`src/rtl/norm_nd.sv`:
```
// Euclidean norm and normalisation of an N-element fixed-point vector.
// Iterative CORDIC vectoring for the magnitude, restoring division per element.
module norm_nd #(
  parameter int DIMENSIONS    = 5,
  parameter int DATA_WIDTH    = 32,
  parameter int FRAC_BITS     = 20,
  parameter int CORDIC_STAGES = 16,
  parameter int GUARD         = 6
) (
  input  logic                             clk,
  input  logic                             nreset,
  input  logic                             start,
  input  logic                             mode_mag_only,
  input  logic [DIMENSIONS*DATA_WIDTH-1:0] w_in,
  output logic                             busy,
  output logic                             done,
  output logic [DIMENSIONS*DATA_WIDTH-1:0] W_out,
  output logic [DATA_WIDTH-1:0]            norm_out,
  output logic                             zero_vec,
  output logic                             ovf
);

  localparam int N    = DIMENSIONS;
  localparam int DW   = DATA_WIDTH;
  localparam int XW   = DW + GUARD + 2;
  localparam int KF   = FRAC_BITS + GUARD;
  localparam int QW   = FRAC_BITS + 1;
  localparam int RW   = DW + 2;
  localparam int EW   = $clog2(N);
  localparam int SMAX = (CORDIC_STAGES > FRAC_BITS + 1) ? CORDIC_STAGES : FRAC_BITS + 1;
  localparam int SW   = $clog2(SMAX + 1);

  localparam int            KINV_I = $rtoi(0.6072529350 * (2.0 ** KF) + 0.5);
  localparam logic [KF:0]   KINV   = KINV_I[KF:0];
  localparam logic [DW+1:0] NMAX_N = {3'b000, {(DW-1){1'b1}}};
  localparam logic [DW:0]   ONE_A  = {{DW{1'b0}}, 1'b1};
  localparam logic [DW-1:0] ONE_D  = {{(DW-1){1'b0}}, 1'b1};

  typedef enum logic [2:0] {
    S_IDLE = 3'd0,
    S_VEC  = 3'd1,
    S_COMP = 3'd2,
    S_DIV  = 3'd3,
    S_DONE = 3'd4
  } state_t;

  function automatic logic [DW:0] abs_f(input logic [DW-1:0] v);
    if (v[DW-1]) abs_f = {1'b0, ~v} + ONE_A;
    else         abs_f = {1'b0, v};
  endfunction

  state_t                  state_r, state_s;
  logic [SW-1:0]           step_r;
  logic [EW-1:0]           elem_r;
  logic [N*DW-1:0]         w_r, res_r;
  logic                    mag_r, zero_r, ovf_r, neg_r;
  logic [XW-1:0]           acc_r;
  logic signed [XW-1:0]    x_r, y_r;
  logic [RW-1:0]           rem_r;
  logic [QW-2:0]           quo_r;

  logic [DW-1:0]           w_sel_s, norm_s, res_elem_s;
  logic [SW-1:0]           sh_s;
  logic signed [XW-1:0]    x_sh_s, y_sh_s;
  logic [XW+KF-1:0]        prod_s;
  logic [XW-1:0]           acc_raw_s, acc_new_s;
  logic                    clamp_s, norm_zero_s, ge_s, done_s, busy_s;
  logic [RW-1:0]           den_s, t_s, rem_nxt_s;
  logic [QW-1:0]           q_s;
  logic                    unused_s;

  // Shared datapath: CORDIC shifts, 1/K scaling with saturation, division step.
  always_comb begin
    w_sel_s   = w_r[elem_r*DW +: DW];
    sh_s      = step_r - SW'(1);
    x_sh_s    = x_r >>> sh_s;
    y_sh_s    = y_r >>> sh_s;
    prod_s    = {{KF{1'b0}}, x_r} * {{(XW-1){1'b0}}, KINV};
    acc_raw_s = prod_s[KF +: XW];
    clamp_s   = acc_raw_s[XW-1:GUARD] > NMAX_N;
    if (clamp_s) acc_new_s = {NMAX_N, {GUARD{1'b0}}};
    else         acc_new_s = acc_raw_s;
    norm_zero_s = (acc_new_s[XW-1:GUARD] == {(DW+2){1'b0}});
    norm_s    = acc_r[GUARD +: DW];
    den_s     = {2'b00, norm_s};
    if (step_r == SW'(1)) t_s = rem_r;
    else                  t_s = {rem_r[RW-2:0], 1'b0};
    ge_s      = (t_s >= den_s);
    if (ge_s) rem_nxt_s = t_s - den_s;
    else      rem_nxt_s = t_s;
    q_s       = {quo_r, ge_s};
    if (neg_r) res_elem_s = ~{{(DW-QW){1'b0}}, q_s} + ONE_D;
    else       res_elem_s = {{(DW-QW){1'b0}}, q_s};
    unused_s  = ^prod_s[KF-1:0];
  end

  // State register.
  always_ff @(posedge clk) begin
    if (!nreset) state_r <= S_IDLE;
    else         state_r <= state_s;
  end

  // Next-state logic.
  always_comb begin
    state_s = state_r;
    case (state_r)
      S_IDLE: begin
        if (start) state_s = S_VEC;
        else       state_s = S_IDLE;
      end
      S_VEC: begin
        if (step_r == SW'(CORDIC_STAGES)) state_s = S_COMP;
        else                              state_s = S_VEC;
      end
      S_COMP: begin
        if (elem_r != EW'(N-1))                    state_s = S_VEC;
        else if (mag_r || zero_r || norm_zero_s)   state_s = S_DONE;
        else                                       state_s = S_DIV;
      end
      S_DIV: begin
        if (step_r == SW'(FRAC_BITS+1) && elem_r == EW'(N-1)) state_s = S_DONE;
        else                                                  state_s = S_DIV;
      end
      S_DONE:  state_s = S_IDLE;
      default: state_s = S_IDLE;
    endcase
  end

  // Output decode, registered below so busy and done change on the same edge.
  always_comb begin
    done_s = 1'b0;
    busy_s = 1'b1;
    case (state_r)
      S_IDLE:  busy_s = start;
      S_DONE: begin
        done_s = 1'b1;
        busy_s = 1'b0;
      end
      default: busy_s = 1'b1;
    endcase
  end

  // Result registers: only the done edge publishes new values.
  always_ff @(posedge clk) begin
    if (!nreset) begin
      busy     <= 1'b0;
      done     <= 1'b0;
      W_out    <= '0;
      norm_out <= '0;
      zero_vec <= 1'b0;
      ovf      <= 1'b0;
    end else begin
      busy <= busy_s;
      done <= done_s;
      if (done_s) begin
        if (mag_r) W_out <= {{((N-1)*DW){1'b0}}, norm_s};
        else       W_out <= res_r;
        norm_out <= norm_s;
        zero_vec <= zero_r;
        ovf      <= ovf_r;
      end else begin
        W_out    <= W_out;
        norm_out <= norm_out;
        zero_vec <= zero_vec;
        ovf      <= ovf;
      end
    end
  end

  // Operand latch, CORDIC iterations, accumulator update and division steps.
  always_ff @(posedge clk) begin
    if (!nreset) begin
      step_r <= '0;
      elem_r <= '0;
      w_r    <= '0;
      res_r  <= '0;
      mag_r  <= 1'b0;
      zero_r <= 1'b0;
      ovf_r  <= 1'b0;
      neg_r  <= 1'b0;
      acc_r  <= '0;
      x_r    <= '0;
      y_r    <= '0;
      rem_r  <= '0;
      quo_r  <= '0;
    end else begin
      case (state_r)
        S_IDLE: begin
          if (start) begin
            w_r    <= w_in;
            mag_r  <= mode_mag_only;
            zero_r <= (w_in == {(N*DW){1'b0}});
            acc_r  <= {1'b0, abs_f(w_in[DW-1:0]), {GUARD{1'b0}}};
            ovf_r  <= 1'b0;
            res_r  <= '0;
            elem_r <= EW'(1);
            step_r <= '0;
          end
        end
        S_VEC: begin
          // acc is a magnitude, so x starts non-negative without a pre-rotation swap.
          if (step_r == '0) begin
            x_r <= acc_r;
            y_r <= {{2{w_sel_s[DW-1]}}, w_sel_s, {GUARD{1'b0}}};
          end else if (y_r[XW-1]) begin
            x_r <= x_r - y_sh_s;
            y_r <= y_r + x_sh_s;
          end else begin
            x_r <= x_r + y_sh_s;
            y_r <= y_r - x_sh_s;
          end
          if (step_r == SW'(CORDIC_STAGES)) step_r <= '0;
          else                              step_r <= step_r + SW'(1);
        end
        S_COMP: begin
          // Saturating each partial norm keeps x/y inside XW bits for any N.
          acc_r  <= acc_new_s;
          ovf_r  <= ovf_r | clamp_s;
          step_r <= '0;
          if (elem_r == EW'(N-1)) elem_r <= '0;
          else                    elem_r <= elem_r + EW'(1);
        end
        S_DIV: begin
          if (step_r == '0) begin
            rem_r  <= {1'b0, abs_f(w_sel_s)};
            neg_r  <= w_sel_s[DW-1];
            quo_r  <= '0;
            step_r <= step_r + SW'(1);
          end else if (step_r == SW'(FRAC_BITS+1)) begin
            res_r[elem_r*DW +: DW] <= res_elem_s;
            step_r <= '0;
            if (elem_r != EW'(N-1)) elem_r <= elem_r + EW'(1);
            else                    elem_r <= elem_r;
          end else begin
            rem_r  <= rem_nxt_s;
            quo_r  <= q_s[QW-2:0];
            step_r <= step_r + SW'(1);
          end
        end
        S_DONE:  step_r <= '0;
        default: step_r <= '0;
      endcase
    end
  end

endmodule

```
`config.mk`:
```
export PLATFORM = ihp-sg13g2
export DESIGN_NAME = norm_nd
export DESIGN_NICKNAME = d
export VERILOG_FILES = /design/src/rtl/norm_nd.sv
export SDC_FILE = /design/constraint.sdc
export NUM_CORES = 2
export LEC_CHECK = 0
export ABC_AREA = 1
export BUFFER_PORTS_ARGS = -buffer_cell sg13g2_buf_4
export CAP_MARGIN = 20
export CORE_MARGIN = 25
export CORE_UTILIZATION = 50
export CTS_CLUSTER_SIZE = 7
export DETAILED_ROUTE_END_ITERATION = 6
export MAX_ROUTING_LAYER = Metal4
export PLACE_DENSITY_LB_ADDON = 0.3
export SLEW_MARGIN = 20
export SYNTH_ARGS = -nofsm -noshare
export SYNTH_HDL_FRONTEND = slang
export SYNTH_SLANG_ARGS = --single-unit
```
`constraint.sdc`:
```
create_clock -name clk -period 6.5 [get_ports clk]
set_input_delay 0 -clock clk [delete_from_list [all_inputs] [get_ports clk]]
set_output_delay 0 -clock clk [all_outputs]
set_load 0.01 [all_outputs]
```
==> qor.yml <==
power_and_ir_drop:
  swShare_pct: 37.6
  p_per_area_nw_per_um2: 130
  p_switching_mw: 6.52
  leakagePower_nw: 7440
  p_int_mw: 10.8
  p_clk_share_pct: 21.9
  ir_worst_vdd_v: 0.0131
  pwr-share-seq_pct: 31.2
  power_frac_comb_pct: 46.9
yosys:
  synth_comb_area_leader: "simple AND/OR/NAND/NOR gates"
  ys_ff_latch: 613
  yosys_warnings: 1
  synth_seq_area_share_pct: 24.7
  ys.flop_type: "dfrbpq_1"
  synth_xor_area_share_pct: 14.0
  syn_inst: 10378
  synth_area_sq_um: 122000
  synthSimpleGateAreaFrac_pct: 27.4
  postSynthAreaPerCell_sq_um: 11.7
  synth-compound-area-share_pct: 19.4
  yosysUniqueCellTypes: 39
  synth.area.mux_share_pct: 0.417
run:
  maxCapViolations: 0
sta:
  period_needed_ns: 5.90
  period_share_pct: 90.8
  tightest_slew_ns: 1.14
  fin_tns_setup_ns: 0
  drv_fanout: 1
  finClkSkew_ns: 0.0533
  relSlewSlack_pct: 54.3
  max_freq_mhz: 170
  finalSetupViolations: 0
  holdWs_ns: 0.197
  hold_violations: 0
  slew_viol_final: 0
floorplanning:
  die_height_um: 544
  dieArea_sq_um: 295000
  core-area_sq_um: 242000
  io_pins: 360
  start_util_pct: 50.3
  die_w_um: 544
  taps: 0
  fp-row-count: 130
cts:
  cts-root-buf: "buf_16"
  numCtsBuffers: 105
  insertion_delay_ns: 0.39
  cts.sinks: 613
  htreeDepth: 4
  cts.path.max_buffers: 3
  clk_pin_slew_worst_paths_ns: 0.03
  tritoncts: "done"
critical_path:
  rr_startpoint: "x_r[17]"
  crit_type: "reg -> reg"
  critical_path_buf_inv_count: 8
  arrival_ns: 6.10
  slowest_delay_ns: 0.31
  r2r_end: "acc_r[12]"
  cp-start-kind: "flop"
  path_delay_family: "simple AND/OR/NAND/NOR gates"
  cp_common_cell: "nand2_1"
  cp_slowest_cell: "dfrbpq_1"
  cp_data_required_time_ns: 6.70
  reg2reg_depth: 49
  ff2ff_setup_slack_ns: 0.60
  critPathCaptureType: "flop"
  cp_max_fo: 8
grt:
  grt_pass1_vias: 67890
  track_usage_pct: 18.7
  grt_max_degree: 17
  gr-total-overflow: 0
  antenna_found_initial: 0
  grt_pass1_wl_um: 479000
drt:
  avgViaCountPerCell: 6.12
  drc_errors: 0
  first_pass_iters: 7
  wl_um: 325000
  drt-initial-drc-count: 5102
  routedWlPerCell_um: 28.3
  ant_nets: 0
  num_vias: 70364
cells_and_area:
  nets: 11652
  fillers: 14101
  n_antenna_cell: 0
  final_cell_mix: "nand2_1, a21oi_1, inv_1"
  area_growth_pct: 9.82
  drive_gt1_share_pct: 6.48
  final_common_cell: "nand2_1"
  final_core_util_pct: 55.2
placement:
  dp_hpwl_um: 268000
  port_buffers: 359
  place_congestion: 0.763
min_path:
  hold_path.class: "in -> reg"
  hp-start: "w_in[39]"
  holdPathEnd: "w_r[39]"
  min_path_cells: 4
outcome:
  outcome: "finished, violations left"
  violations: "max-fanout violations"
-- stage by stage --
stage	area, sq um	power, mW	setup slack, ns	cells
floorplan	126000	11.5	1.99	10990
global placement	126000	13.2	0.809	11190
detailed placement	126000	13.3	0.567	11190
CTS	133000	17.2	0.491	11469
global route	134000	18.3	-0.0404	11496
finish	134000	17.3	0.601	11496
-- repair_timing --
action / in CTS / in global routing
resized for setup: 0 / 10
endpoints found under the setup margin: 0 / 29
hold endpoints to repair: 206 / 18
hold buffers: 164 / 18
setup buffers: 0 / 9
-- tightest hold or removal path: stages --
cell           delay (ns)
dlygate4sd3_1        0.36
buf_4                0.08
inv_1                0.03
a21oi_1              0.05
-- sequential cells by signal (all words and copies together) (netlist names), 5 cells and up --
register	count
w_r	160
W_out	120
res_r	110
x_r	40
y_r	40
acc_r	38
rem_r	34
norm_out	32
quo_r	20
step_r	5
-- per-layer routing --
metal / vias up / wire (um) / GRT usage [%]
Metal2: 32295 / 152000 / 31.0
Metal4: 0 / 24200 / 1.17
Metal1: 35215 / - / -
Metal5: - / 0 / -
Metal3: 2854 / 149000 / 23.0
-- cells in the mapped netlist (all sizes together) (38+ instances only) --
| cell | instances | share of area, % |
|---|---|---|
| nand2 | 2076 | 13 |
| nor2 | 843 | 5.1 |
| a21oi | 1108 | 8.3 |
| nand4 | 38 | 0.34 |
| dfrbpq | 613 | 25 |
| buf | 825 | 8.8 |
| xnor2 | 787 | 9.4 |
| nand2b | 227 | 1.7 |
| nand3 | 449 | 3.3 |
| and2 | 164 | 1.2 |
| a221oi | 62 | 0.74 |
| inv | 1141 | 5.2 |
| o21ai | 782 | 5.8 |
| nor3 | 80 | 0.64 |
| xor2 | 391 | 4.7 |
| a21o | 183 | 1.9 |
| nor2b | 229 | 1.7 |
| a22oi | 291 | 2.6 |
-- layout make-up --
class / instances / area (sq um) / share of cell area (%)
tie: 613 / 4450 / 3.33
clock inverter: 2 / 12.7 / 0.00950
clock buffer: 113 / 5130 / 3.83
sequential: 613 / 30000 / 22.5
inverter: 1141 / 6380 / 4.77
timing repair buffer: 1220 / 13200 / 9.84
multi-input combinational: 7794 / 74600 / 55.8
-- kinds of logic (layout without fill, tap and decap cells) --
group                  count (synthesis)  in the layout
AO/OA/AOI/OAI                       2426           2426
buffers and inverters               1970           2476
flip-flops                           613            613
AND/OR/NAND/NOR                     4162           4162
other                                  1            613
multiplexers                          28             28
XOR/XNOR                            1178           1178
-- power groups by stage --
stage	clock network (mW)	logic (mW)	registers [mW]
after floorplan	0	6.11	5.35
after global placement	0	7.74	5.44
after detailed placement	0	7.90	5.45
after CTS	3.80	8.01	5.41
after global routing	3.94	8.96	5.42
final	3.79	8.12	5.41
-- worst max path at each step --
stage	slack, ns	cells after the start	end	start
global route	-0.04	60	acc_r[1]	x_r[5]
finish	0.60	49	acc_r[12]	x_r[17]
global placement	0.81	61	acc_r[9]	x_r[0]
detailed placement	0.57	60	acc_r[12]	x_r[5]
floorplan	1.99	51	x_r[39]	step_r[0]
CTS	0.49	60	acc_r[12]	x_r[5]
No activity file was read; power rests on OpenSTA's default activity.
